==> src/rtl/led_matrix_scanner.sv <==
// led_matrix_scanner: row-scanned driver for an 8x8 LED matrix.
// Frames arrive through a valid/ready handshake into a shadow buffer and are
// promoted to the active buffer only at a scan-frame boundary, so a frame is
// never shown half-old/half-new. Each row dwells DWELL_CYCLES clocks, with the
// first GUARD_CYCLES of every row dark to hide ghosting from the row switch.
// The overlay layer blinks with a half-period of BLINK_FRAMES scan frames.
module led_matrix_scanner #(
   parameter int DWELL_CYCLES = 1000,
   parameter int GUARD_CYCLES = 2,
   parameter int BLINK_FRAMES = 16
) (
   input  logic            clk,
   input  logic            reset,
   input  logic [7:0][7:0] frame_in,
   input  logic [7:0][7:0] overlay_in,
   input  logic            frame_valid,
   output logic            frame_ready,
   input  logic            blank,
   output logic [7:0]      row_sel,
   output logic [7:0]      col_data,
   output logic [2:0]      row_idx,
   output logic            frame_done
);

   localparam int DW = (DWELL_CYCLES > 1) ? $clog2(DWELL_CYCLES) : 1;
   localparam int BW = (BLINK_FRAMES > 1) ? $clog2(BLINK_FRAMES) : 1;
   localparam logic [DW-1:0] DWELL_LAST = DW'(DWELL_CYCLES - 1);
   localparam logic [DW-1:0] GUARD_LEN  = DW'(GUARD_CYCLES);
   localparam logic [BW-1:0] BLINK_LAST = BW'(BLINK_FRAMES - 1);

   logic [DW-1:0]   dwell_cnt_q, dwell_cnt_d;
   logic [2:0]      row_cnt_q, row_cnt_d;
   logic [7:0][7:0] active_q, active_d;
   logic [7:0][7:0] active_ovl_q, active_ovl_d;
   logic [7:0][7:0] shadow_q, shadow_d;
   logic [7:0][7:0] shadow_ovl_q, shadow_ovl_d;
   logic            pending_q, pending_d;
   logic [BW-1:0]   blink_cnt_q, blink_cnt_d;
   logic            blink_on_q, blink_on_d;
   logic [7:0]      row_sel_q, row_sel_d;
   logic [7:0]      col_data_q, col_data_d;
   logic [2:0]      row_idx_q, row_idx_d;
   logic            frame_done_q, frame_done_d;
   logic            frame_ready_q, frame_ready_d;

   logic            boundary;
   logic            accept;
   logic            swap;
   logic [7:0]      row_pixels;

   // Frame boundary decode and handshake events.
   always_comb begin
      boundary = (row_cnt_q == 3'd7) && (dwell_cnt_q == DWELL_LAST);
      accept   = frame_valid && frame_ready_q;
      swap     = boundary && pending_q;
   end

   // Dwell and row counters; row wrap 7 -> 0 closes a scan frame.
   always_comb begin
      dwell_cnt_d = dwell_cnt_q + 1'b1;
      row_cnt_d   = row_cnt_q;
      if (dwell_cnt_q == DWELL_LAST) begin
         dwell_cnt_d = '0;
         row_cnt_d   = row_cnt_q + 3'd1;
      end
      // Decoding the next state lets frame_done be a flop that is high
      // exactly during the boundary cycle.
      frame_done_d = (row_cnt_d == 3'd7) && (dwell_cnt_d == DWELL_LAST);
   end

   // Shadow capture on accept, promotion to active on the boundary.
   // Accept and swap are mutually exclusive because ready == ~pending.
   always_comb begin
      shadow_d     = shadow_q;
      shadow_ovl_d = shadow_ovl_q;
      active_d     = active_q;
      active_ovl_d = active_ovl_q;
      pending_d    = pending_q;
      if (accept) begin
         shadow_d     = frame_in;
         shadow_ovl_d = overlay_in;
         pending_d    = 1'b1;
      end
      if (swap) begin
         active_d     = shadow_q;
         active_ovl_d = shadow_ovl_q;
         pending_d    = 1'b0;
      end
      frame_ready_d = ~pending_d;
   end

   // Overlay blink phase, advanced once per completed scan frame.
   always_comb begin
      blink_cnt_d = blink_cnt_q;
      blink_on_d  = blink_on_q;
      if (boundary) begin
         if (blink_cnt_q == BLINK_LAST) begin
            blink_cnt_d = '0;
            blink_on_d  = ~blink_on_q;
         end else begin
            blink_cnt_d = blink_cnt_q + 1'b1;
         end
      end
   end

   // Registered row/column drive for the current counter position.
   always_comb begin
      row_pixels = active_q[row_cnt_q] | (blink_on_q ? active_ovl_q[row_cnt_q] : 8'h00);
      row_idx_d  = row_cnt_q;
      row_sel_d  = 8'b1 << row_cnt_q;
      col_data_d = (dwell_cnt_q < GUARD_LEN) ? 8'h00 : row_pixels;
      if (blank) begin
         row_sel_d  = 8'h00;
         col_data_d = 8'h00;
      end
   end

   // State update with synchronous reset of all control and buffers.
   always_ff @(posedge clk) begin
      if (reset) begin
         dwell_cnt_q   <= '0;
         row_cnt_q     <= '0;
         active_q      <= '0;
         active_ovl_q  <= '0;
         shadow_q      <= '0;
         shadow_ovl_q  <= '0;
         pending_q     <= 1'b0;
         blink_cnt_q   <= '0;
         blink_on_q    <= 1'b1;
         row_sel_q     <= '0;
         col_data_q    <= '0;
         row_idx_q     <= '0;
         frame_done_q  <= 1'b0;
         frame_ready_q <= 1'b0;
      end else begin
         dwell_cnt_q   <= dwell_cnt_d;
         row_cnt_q     <= row_cnt_d;
         active_q      <= active_d;
         active_ovl_q  <= active_ovl_d;
         shadow_q      <= shadow_d;
         shadow_ovl_q  <= shadow_ovl_d;
         pending_q     <= pending_d;
         blink_cnt_q   <= blink_cnt_d;
         blink_on_q    <= blink_on_d;
         row_sel_q     <= row_sel_d;
         col_data_q    <= col_data_d;
         row_idx_q     <= row_idx_d;
         frame_done_q  <= frame_done_d;
         frame_ready_q <= frame_ready_d;
      end
   end

   assign row_sel     = row_sel_q;
   assign col_data    = col_data_q;
   assign row_idx     = row_idx_q;
   assign frame_done  = frame_done_q;
   assign frame_ready = frame_ready_q;

endmodule
==> config.mk <==
export PLATFORM = asap7
export DESIGN_NAME = led_matrix_scanner
export DESIGN_NICKNAME = d
export VERILOG_FILES = /design/src/rtl/led_matrix_scanner.sv
export SDC_FILE = /design/constraint.sdc
export NUM_CORES = 1
export LEC_CHECK = 0
export ABC_AREA = 1
export BUFFER_PORTS_ARGS = -buffer_cell BUFx4_ASAP7_75t_R
export CELL_PAD_IN_SITES_DETAIL_PLACEMENT = 1
export CELL_PAD_IN_SITES_GLOBAL_PLACEMENT = 1
export CORE_ASPECT_RATIO = 1.1
export CORE_MARGIN = 2.5
export CORE_UTILIZATION = 52
export CORNER = BC
export DETAILED_ROUTE_END_ITERATION = 16
export PLACE_DENSITY = 0.86
export SYNTH_ARGS = -nofsm -noshare
export SYNTH_HDL_FRONTEND = slang
export SYNTH_SLANG_ARGS = --single-unit
==> constraint.sdc <==
# times in ps, capacitances in fF
create_clock -name clk -period 425 [get_ports clk]
set_input_delay 63.75 -clock clk [delete_from_list [all_inputs] [get_ports clk]]
set_output_delay 63.75 -clock clk [all_outputs]
set_load 3 [all_outputs]
Word-level counts from Yosys, hierarchy flattened
Index checks and enable logic that the tools add are counted.
- $add $sub $neg: 3
- mux-type cells: 10
- equality and inequality tests: 5
- shifts and indexed selects: 1
- reductions and logical operators: 7
- divide/modulo/power cells: 0
- multiply operators: 0
- magnitude comparators: 2
- bitwise gates (word level): 3
- operator list (operator ; count):
    $bmux 8 s3 ; 2
    $mux 8 ; 3
    $eq 10x10->1 const B ; 2
    $add 10x1->10 const B ; 1
    $lt 10x2->1 const B ; 1
    $mux 10 ; 1
    $or 8x8->8 ; 1
    $shl 1x3->8 const A ; 1
    $eq 3x3->1 const B ; 2
    $add 4x1->4 const B ; 1
    $eq 4x4->1 const B ; 1
    $logic_and 1x1->1 ; 4
    $lt 3x4->1 const B ; 1
    $mux 4 ; 1
    $add 3x1->3 const B ; 1
    $mux 3 ; 1
    $reduce_or 3->1 ; 1
    $mux 1 ; 2
    $not 1->1 ; 2
    $reduce_and 2->1 ; 1
    $reduce_or 2->1 ; 1
- register bits: 296
- bits in read-only memories: 0
- bits in latches: 0
- bits in writable memories: 0
- output and inout port bits: 21
- input port bits: 132
- memories kept: 0

Longest topological paths before layout
Gate-level depths: netlist of the first run.
- depth in word-level cells: 5
- depth in mapped cells: 10
- depth with buffers taken out: 8

Least setup slack after synthesis of the first run
Ideal clock, no wire load.
- kind: register to register
- start: register dwell_cnt_q[1]
- end: register active_ovl_q[0] (netlist bit)
- arrival time: 213.4 ps
- path slack: 197.7 ps
- setup time: 13.9 ps
- cell stages (with the launch flop): 11
- buffers on the path: 2
- clock period less this slack: 227.3 ps
- path through: DFFHQNx1 NOR2x2 NAND2x2 NOR2x1 NAND2x2 NOR2x1 NAND2x2 BUFx6f BUFx6f OAI21x1 AOI21x1
- word-level cells in the longest chain between the ends: 3
- RTL lines (element ; line ; text):
    start, declared ; 31 ; logic [DW-1:0] dwell_cnt_q, dwell_cnt_d;
    start signal, assigned ; 136 ; dwell_cnt_q <= dwell_cnt_d;
    $eq 10x10->1 ; 53 ; boundary = (row_cnt_q == 3'd7) && (dwell_cnt_q == DWELL_LAST);
    $logic_and 1x1->1 ; 53 ;
    $logic_and 1x1->1 ; 55 ; swap = boundary && pending_q;
    end signal, assigned ; 139 ; active_ovl_q <= active_ovl_d;
    end, declared ; 34 ; logic [7:0][7:0] active_ovl_q, active_ovl_d;
Every way passes these cells.
A chain may end at the register's enable or synchronous reset.

Final worst setup path of the first run
- start: register row_cnt_q[0]
- end: register active_q[38] (netlist bit)
- word-level cells in the longest chain between the ends: 3
- RTL lines (element ; line ; text):
    start, declared ; 32 ; logic [2:0] row_cnt_q, row_cnt_d;
    start signal, assigned ; 137 ; row_cnt_q <= row_cnt_d;
    $eq 3x3->1 ; 53 ;
    $logic_and 1x1->1 ; 53 ;
    $logic_and 1x1->1 ; 55 ;
    end signal, assigned ; 138 ; active_q <= active_d;
    end, declared ; 33 ; logic [7:0][7:0] active_q, active_d;
Every way passes these cells.

==> summary.md, run 1 <==
| Metric | Value |
|---|---|
| Worst hold slack | `15.48 ps` |
| Vias in the first global route | `13.27k` |
| Buffers on Ports | `152` |
| Min-delay worst type | `in -> reg` |
| Power per cell area | `9603 nW/um2` |
| TritonCTS clock tree | `done` |
| Seq/Total Area, Yosys | `40.68%` |
| Final setup violation count | `0` |
| Routability cong. | `~0.55` |
| Peak VDD IR | `2774 uV` |
| Synth warn | `1` |
| Final Hold Viols | `0` |
| Syn Area/Cell | `0.1330 um2` |
| Worst Hold Depth | `2` |
| Commonest non-fill, non-tap cells in the layout | `295 x INVx1, 295 x DFFHQNx1, 157 x BUFx4` |
| Initial DRT Pass Iterations | `4` |
| Critical Path Start | `row_cnt_q[0]` |
| Synth area leader | `DFFHQNx1` |
| Slew margin rel. | `about a fifth` |
| Seq cells post-synth | `296` |
| Main combinational cell family by area after synthesis | `compound AO/OA/AOI/OAI gates` |
| Layout Nets | `1816` |
| Max-Cap Viols | `0` |
| CP Capture Type | `register` |
| Clock transition at the registers of the reported paths | `between 10 and 15 ps` |
| Max-slew violations | `0` |
| Syn Nets | `1728` |
| Routed WL | `4482 um` |
| Die Ht | `26.19 um` |
| Root Buffer Master | `BUFx4` |
| P_leak | `roughly 150 nW` |
| Setup Fix Bufs, Post-CTS | `0` |
| Clk buf depth | `3` |
| Fillers | `2742` |
| Die Wd | `24.26 um` |
| Largest net degree at the start of global routing | `82` |
| TNS Setup | `0 ps` |
| Worst Reg-to-Reg Cells | `7` |
| Wire length per cell | `2.403 um` |
| Post-synthesis adder-cell area fraction | `0%` |
| Vias | `13.67k` |
| Critical Path RT | `between 400 and 500 ps` |
| Share of cells above drive strength 1 | `24.72%` |
| Top cells by area, synth | `DFFHQNx1 41%, NAND3x1 10%, AOI21x1 7.7%` |
| FMAX | `roughly 2900 MHz` |
| Core Box Area | `around 400 um2` |
| Vias per inst | `7.329` |
| Simple-gate share of the synthesized area | `around 19%` |
| All-Layer GR Usage | `8.384%` |
| RSZ-0062 raised after global routing | `false` |
| CTS HTree Levels | `2` |
| Diode count | `0` |
| Crit path max fanout | `49` |
| Shortest period the worst path allows | `345.7 ps` |
| Layout Skew | `between 5 and 6 ps` |
| Clock Latency Late Sink | `73 ps` |
| HP Start | `overlay_in[62]` |
| Fin crit share | `about four fifths` |
| Complex-gate fraction of the synthesized area | `between 20 and 30%` |
| Grt total ovfl | `0` |
| Die area | `about 640 um2` |
| Synthesized area | `212.2 um2` |
| Status | `finished clean` |
| CTS resizes | `0` |
| Share of the synthesized area in the top cell type | `40.68%` |
| CP startpoint kind | `register` |
| Initial Utilization | `53.24%` |
| Post-route DRC | `0` |
| TritonCTS Sinks | `296` |
| 1st-iter DRT viols | `slightly above 300` |
| WS Path Type | `reg -> reg` |
| Yosys cell types | `23` |
| Routed Antenna Nets | `0` |
| HPWL Detailed | `roughly 3200 um` |
| Worst endpoint data arrival time | `409 ps` |
| Worst reg2reg startpoint | `row_cnt_q[0]` |
| Hold_buf cts | `0` |
| Row count | `77` |
| Syn-to-layout area delta | `10.39%` |
| CTS Buf Count | `36` |
| Ports | `153` |
| Post-synthesis xor/xnor area fraction | `0.5291%` |
| Worst slew pin tran | `~250 ps` |
| Syn Inst Count | `1596` |
| First-pass GRT wire length | `between 6000 and 7000 um` |
state kept, by name (all words and copies together), names as in the netlist:
name and count:
frame_ready 1, pending_q 1, row_sel 8, blink_on_q 1, active_q 64, row_idx 3
shadow_q 64, frame_done 1, row_cnt_q 3, col_data 8, active_ovl_q 64, blink_cnt_q 4
dwell_cnt_q 10, shadow_ovl_q 64
Yosys cell counts:
library cell and n:
OAI21x1 133, BUFx6f 9, AOI21x1 140, AND2x2 7
BUFx4f 8, AO21x1 26, AO22x1 32, INVx1 297
NAND2x1 147, DFFHQNx1 296, NOR3x1 2, AOI22x1 32
AND4x1 1, AND3x1 13, AND5x1 1, NAND3x1 134
NOR2x2 3, NOR2x1 38, XOR2x2 7, OA21x2 18
NAND2x2 4, BUFx2 119, OA211x2 129
path summary, 6_finish.rpt:
kind | slack [ps] | endpoint
max reg2reg | 79 | active_q[38]
min reg2reg | 43 | active_q[44]
max | 79 | active_q[38]
min | 15 | shadow_ovl_q[62]
cells by family (layout without fill, tap and decap cells):
| family | after synthesis | after routing |
|---|---|---|
| flops | 296 | 296 |
| buf+inv | 433 | 548 |
| simple gates | 350 | 350 |
| compound gates | 510 | 510 |
| xor+xnor | 7 | 7 |
power breakdown:
group	switching, W	internal, W
clock network	0.000385	0.000499
logic	0.000130	0.000105
registers	0.0000302	0.00110
critical path, stage by stage (launching register included):
cell	delay (ps)
DFFHQNx1	58
NOR2x1	15
BUFx3	43
NAND3x1	49
NOR2x2	46
BUFx24	40
NAND3x1	29
AOI21x1	9
layout make-up:
cell class,instances,area (um2),area share (%)
Clock inverter,3,0.2479,0.1058
Clock buffer,62,8.675,3.703
Tap cell,154,4.491,1.917
Multi-Input combinational cell,867,102.0,43.56
Sequential cell,296,86.34,36.86
Inverter,297,13.03,5.565
Timing Repair Buffer,186,19.42,8.291
per-stage QoR:
stage / cells / total power [W] / utilization, % / setup WS (ps) / area [um2]
after floorplan: 1596 / 0.001337 / - / 197.7 / 212.2
after global placement: 1800 / 0.001395 / 56.54 / 109.1 / 225.3
after detailed placement: 1800 / 0.001397 / 56.54 / 103.2 / 225.3
after CTS: 1865 / 0.002259 / 58.77 / 104.5 / 234.2
after global routing: 1865 / 0.002303 / 58.77 / 75.82 / 234.2
final: 1865 / 0.002249 / 58.77 / 79.25 / 234.2
metal layers:
metal / vias up / global-route usage [%] / routed length, um / part of all wire (%)
M1: 5413 / - / - / -
M2: 7537 / 18.28 / 1710 / 38
M3: 559 / 17.01 / 2180 / 49
M4: 157 / 2.875 / 373 / 8.3
M5: 2 / 2.639 / 217 / 4.8
M6: 0 / 0 / 0 / 0
M7: - / 0 / 0 / 0
(Power assumes the default switching activity.)
==> run 2, diff against run 1 <==
Settings changed: CORE_UTILIZATION 52 to 43, PLACE_DENSITY 0.86 to 0.76.
Clock period 425 ps to 280 ps, I/O delays scaled along.
==> summary.md, run 2 (same netlist as run 1, synthesis figures left out) <==
| Metric | Value |
|---|---|
| Routability cong. | `0.5443` |
| Clock transition at the registers of the reported paths | `15 ps` |
| Shortest period the worst path allows | `270.7 ps` |
| Most frequent CP cell | `NAND2x2` |
| FMAX | `3694 MHz` |
| Layout Skew | `6.406 ps` |
| Worst reg2reg startpoint | `dwell_cnt_q[0]` |
| Layout Utilization | `50.58%` |
| Routed M4 length | `319 um` |
| All-Layer GR Usage | `between 7 and 8%` |
| Peak VDD IR | `between 8000 and 9000 uV` |
| Min-delay worst type | `in -> reg` |
| Reg area | `86.37 um2` |
| Critical Path Start | `dwell_cnt_q[0]` |
| Reg-to-reg endpoint | `active_ovl_q[1]` |
| Die Wd | `between 20 and 30 um` |
| Buffers on Ports | `152` |
| Max-Cap Viols | `0` |
| DRT M2 WL | `1930 um` |
| Core Box Area | `484.6 um2` |
| Max Used Layer | `M5` |
| Share of cells above drive strength 1 | `29.46%` |
| Fin crit share | `96.70%` |
| Worst slew pin tran | `approximately 230 ps` |
| Crit path max fanout | `54` |
| Die area | `740.8 um2` |
| Grt total ovfl | `0` |
| Syn-to-layout area delta | `15.51%` |
| Clk buf depth | `3` |
| Multi-input gate area | `102.0 um2` |
| Fillers | `3102` |
| CTS HTree Levels | `1` |
| P_leak | `roughly 160 nW` |
| Worst Reg-to-Reg Cells | `9` |
| Largest net degree at the start of global routing | `73` |
| Status | `finished clean` |
| Row count | `85` |
| Final setup violation count | `0` |
| CP Capture Point | `active_ovl_q[1]` |
| Buf+Inv Stages, Crit Path | `1` |
| Worst endpoint data arrival time | `319 ps` |
| Die Ht | `roughly 28 um` |
| First-pass GRT wire length | `7359 um` |
| TritonCTS Sinks | `about 300` |
| Worst-path cell chain | `NOR2x2 > NAND2x2 > NOR2x1 > NAND2x2 > NOR2x1 > NAND2x2 > BUFx24 > OAI21x1 > AOI21x1` |
| Post-route DRC | `0` |
| M3 WL post-DR | `2278 um` |
| Final Hold Viols | `0` |
| Root Buffer Master | `BUFx8` |
| Max-slew violations | `0` |
| CP Capture Type | `register` |
| Commonest non-fill, non-tap cells in the layout | `295 x INVx1, 293 x DFFHQNx1, 152 x BUFx4` |
| TNS Setup | `0 ps` |
| Vias per inst | `7.042` |
| Worst R2R Setup Slack | `9 ps` |
| Routed Antenna Nets | `0` |
| Diode count | `0` |
| 1st-iter DRT viols | `between 300 and 400` |
| Most common cell after layout, fill and taps aside | `INVx1` |
| CTS Buf Count | `17` |
| HPWL Detailed | `between 3000 and 4000 um` |
| Critical Path RT | `328 ps` |
| Initial DRT Pass Iterations | `6` |
| Layout Nets | `1945` |
| Crit path depth | `9` |
| Vias | `14.03k` |
| Initial Utilization | `about 44%` |
| Clock Latency Late Sink | `67 ps` |
| Slowest stage cell, crit path | `DFFHQNx1` |
| Crit path largest cell delay | `about 49 ps` |
| CP startpoint kind | `register` |
| WS Path Type | `reg -> reg` |
| Vias in the first global route | `13.75k` |
| TritonCTS clock tree | `done` |
| Slew margin rel. | `26.99%` |
| RSZ-0062 raised after global routing | `false` |
| Wire length per cell | `2.364 um` |
| Top delay family on crit path | `simple AND/OR/NAND/NOR gates` |
| Ports | `153` |
| Routed WL | `~4700 um` |
| Power per cell area | `13840 nW/um2` |
run 2: changes by cell type in the layout (fill, tap and decap cells not counted), sizes merged:
cell,before,now
BUF,248,358
INV,300,302
run 2: where the power goes:
part,switching [W],internal [W]
registers,0.0000418,0.00167
logic,0.000214,0.000194
clock network,0.000581,0.000696
total,0.000837,0.00256
run 2: routing by layer:
metal | track usage (%) | vias to the layer above
M3 | 15.44 | 485
M5 | 1.924 | 0
M7 | 0 | -
M6 | 0 | 0
M1 | - | 5654
M2 | 17.17 | 7775
M4 | 2.074 | 120
run 2: per-stage QoR:
step           worst slack (ps)  hold slack [ps]  instance area [um2]  cells  total power [W]
2_1_floorplan             52.72            41.75                212.2   1596         0.002030
3_3_place_gp              30.15            42.40                228.3   1833         0.002127
3_5_place_dp              26.15            42.98                228.3   1833         0.002129
4_1_cts                   17.98           0.1508                244.8   1990         0.003412
5_1_grt                   12.30           0.7926                245.1   1993         0.003467
6_report                  9.254            3.166                245.1   1993         0.003393
run 2: how the worst min path moves through the flow:
stage                             from               end  slack [ps]  depth (start not counted)
after floorplan           active_q[10]      active_q[10]          42                          3
after global placement    active_q[44]      active_q[44]          42                          3
after detailed placement  active_q[20]      active_q[20]          43                          3
after CTS                        reset  active_ovl_q[63]         0.2                          2
after global routing             reset  active_ovl_q[63]         0.8                          2
final                            reset  active_ovl_q[63]           3                          2
run 2: timing repair:
| item | 4_1_cts | 5_1_grt |
|---|---|---|
| setup buffers | 0 | 3 |
| setup endpoints to repair | 0 | 39 |
| hold buffers | 128 | 0 |
| resized for setup | 0 | 2 |
| endpoints found under the hold margin | 128 | 0 |
run 2: layout make-up:
cell class,count,share of cell area (%)
Multi-Input combinational cell,867,41.63
Sequential cell,296,35.24
Timing Repair Buffer,334,12.85
Inverter,297,5.318
Clock buffer,24,2.766
Tap cell,170,2.022
Clock inverter,5,0.1785
==> run 3, diff against run 2 <==
Settings changed: PLACE_DENSITY 0.76 to 0.82.
==> summary.md, run 3 (same netlist as run 1, synthesis figures left out) <==
| Metric | Value |
|---|---|
| Core Box Area | `484.6 um2` |
| Wire length per cell | `between 2 and 2.5 um` |
| Clock transition at the registers of the reported paths | `18 ps` |
| Routed WL | `4643 um` |
| Worst slew pin tran | `250.3 ps` |
| Ports | `153` |
| Power per cell area | `14270 nW/um2` |
| Syn-to-layout area delta | `16.04%` |
| Shortest period the worst path allows | `280.0 ps` |
| Vias | `14.02k` |
| Initial Utilization | `43.79%` |
| CP Capture Type | `register` |
| All-Layer GR Usage | `7.453%` |
| Initial DRT Pass Iterations | `4` |
| First-pass GRT wire length | `7290 um` |
| Max-Cap Viols | `0` |
| CP startpoint kind | `register` |
| Layout Nets | `1952` |
| Die area | `~740 um2` |
| Routed M4 length | `312 um` |
| CTS HTree Levels | `1` |
| Slowest stage cell, crit path | `DFFHQNx1` |
| TritonCTS clock tree | `done` |
| Grt total ovfl | `0` |
| Routed Antenna Nets | `0` |
| Crit path depth | `9` |
| RSZ-0062 raised after global routing | `false` |
| Worst R2R Setup Slack | `between 0.007 and 0.008 ps` |
| Root Buffer Master | `BUFx8` |
| Layout Utilization | `between 50% and 60%` |
| Worst endpoint data arrival time | `329 ps` |
| Buf+Inv Stages, Crit Path | `1` |
| Worst Reg-to-Reg Cells | `9` |
| Peak VDD IR | `7597 uV` |
| Critical Path RT | `~330 ps` |
| WS Path Type | `reg -> reg` |
| Buffers on Ports | `152` |
| Share of cells above drive strength 1 | `29.69%` |
| Fillers | `3123` |
| Die Ht | `roughly 28 um` |
| Die Wd | `26.18 um` |
| HPWL Detailed | `3266 um` |
| Post-route DRC | `0` |
| Crit path largest cell delay | `about 53 ps` |
| M3 WL post-DR | `around 2300 um` |
| Top delay family on crit path | `simple AND/OR/NAND/NOR gates` |
| FMAX | `3572 MHz` |
| Commonest non-fill, non-tap cells in the layout | `295 x INVx1, 295 x DFFHQNx1, 152 x BUFx4` |
| Vias per inst | `roughly 7.0` |
| Final setup violation count | `0` |
| Clk buf depth | `3` |
| Slew margin rel. | `roughly 22%` |
| Diode count | `0` |
| Clock Latency Late Sink | `69 ps` |
| Row count | `85` |
| 1st-iter DRT viols | `324` |
| Final Hold Viols | `0` |
| Layout Skew | `7.394 ps` |
| DRT M2 WL | `roughly 1900 um` |
| Crit path max fanout | `56` |
| Worst-path cell chain | `NOR2x2 > NAND2x2 > NOR2x1 > NAND2x2 > NOR2x1 > NAND2x2 > BUFx24 > OAI21x1 > AOI21x1` |
| Min-delay worst type | `in -> reg` |
| Tot Pwr | `0.003514 W` |
| Most frequent CP cell | `NAND2x2` |
| TNS Setup | `0 ps` |
| Status | `finished clean` |
| Vias in the first global route | `13.93k` |
| Worst Hold Depth | `3` |
| Max-slew violations | `0` |
| P_leak | `156.2 nW` |
| Largest net degree at the start of global routing | `74` |
| CTS Buf Count | `18` |
| Routability cong. | `between 0.5 and 0.6` |
| Fin crit share | `between 90% and 100%` |
| TritonCTS Sinks | `296` |
## run 3: path summary, 6_finish.rpt
| path | to | start |
|---|---|---|
| min | shadow_q[45] | frame_in[45] |
| max | active_ovl_q[56] | dwell_cnt_q[1] |
| min reg2reg | active_q[21] | active_q[21] |
| max reg2reg | active_ovl_q[56] | dwell_cnt_q[1] |
## run 3: metal layers
layer | vias to the layer above | track usage [%] | share of wire (%)
M6 | 0 | 0 | 0
M2 | 7767 | 16.74 | 40
M5 | 0 | 1.945 | 3.9
M4 | 109 | 1.939 | 6.7
M3 | 471 | 15.41 | 49
M1 | 5670 | - | -
M7 | - | 0 | 0
## run 3: area by class of cell
| cell class | count | area (um2) | area share, % |
|---|---|---|---|
| Clock buffer | 31 | 8.121 | 3.298 |
| Tap cell | 170 | 4.957 | 2.013 |
| Timing Repair Buffer | 340 | 31.42 | 12.76 |
| Inverter | 297 | 13.03 | 5.294 |
| Sequential cell | 296 | 86.34 | 35.07 |
| Clock inverter | 1 | 0.3208 | 0.1303 |
| Multi-Input combinational cell | 867 | 102.0 | 41.44 |
## run 3: stage by stage
stage	std cells	worst slack, ps	hold WS (ps)	area (um2)
after detailed placement	1839	34.48	43.10	228.2
after floorplan	1596	52.72	41.75	212.2
final	2002	0.007216	8.727	246.2
after global routing	2002	5.522	5.930	246.2
after global placement	1839	38.76	42.36	228.2
after CTS	2000	23.45	4.426	246.1
## run 3: report_power, final
group / internal [W] / total, W / switching [W]
registers: 0.00167 / 0.00171 / 0.0000429
logic: 0.000194 / 0.000406 / 0.000211
clock network: 0.000810 / 0.00140 / 0.000589
## run 3: worst register-to-register path: cells and delay by family, from the launching register on
| kind | cells | stage delay, ps |
|---|---|---|
| AND/OR/NAND/NOR | 6 | 107 |
| buffers and inverters | 1 | 24 |
| AO/OA/AOI/OAI | 2 | 80 |
| flip-flops | 1 | 53 |
## run 3: what timing repair did
action / in CTS / in global routing
endpoints found under the setup margin: 0 / 30
hold endpoints to repair: 131 / 0
hold buffers: 129 / 0
setup buffers: 0 / 2
gates resized for setup: 0 / 0
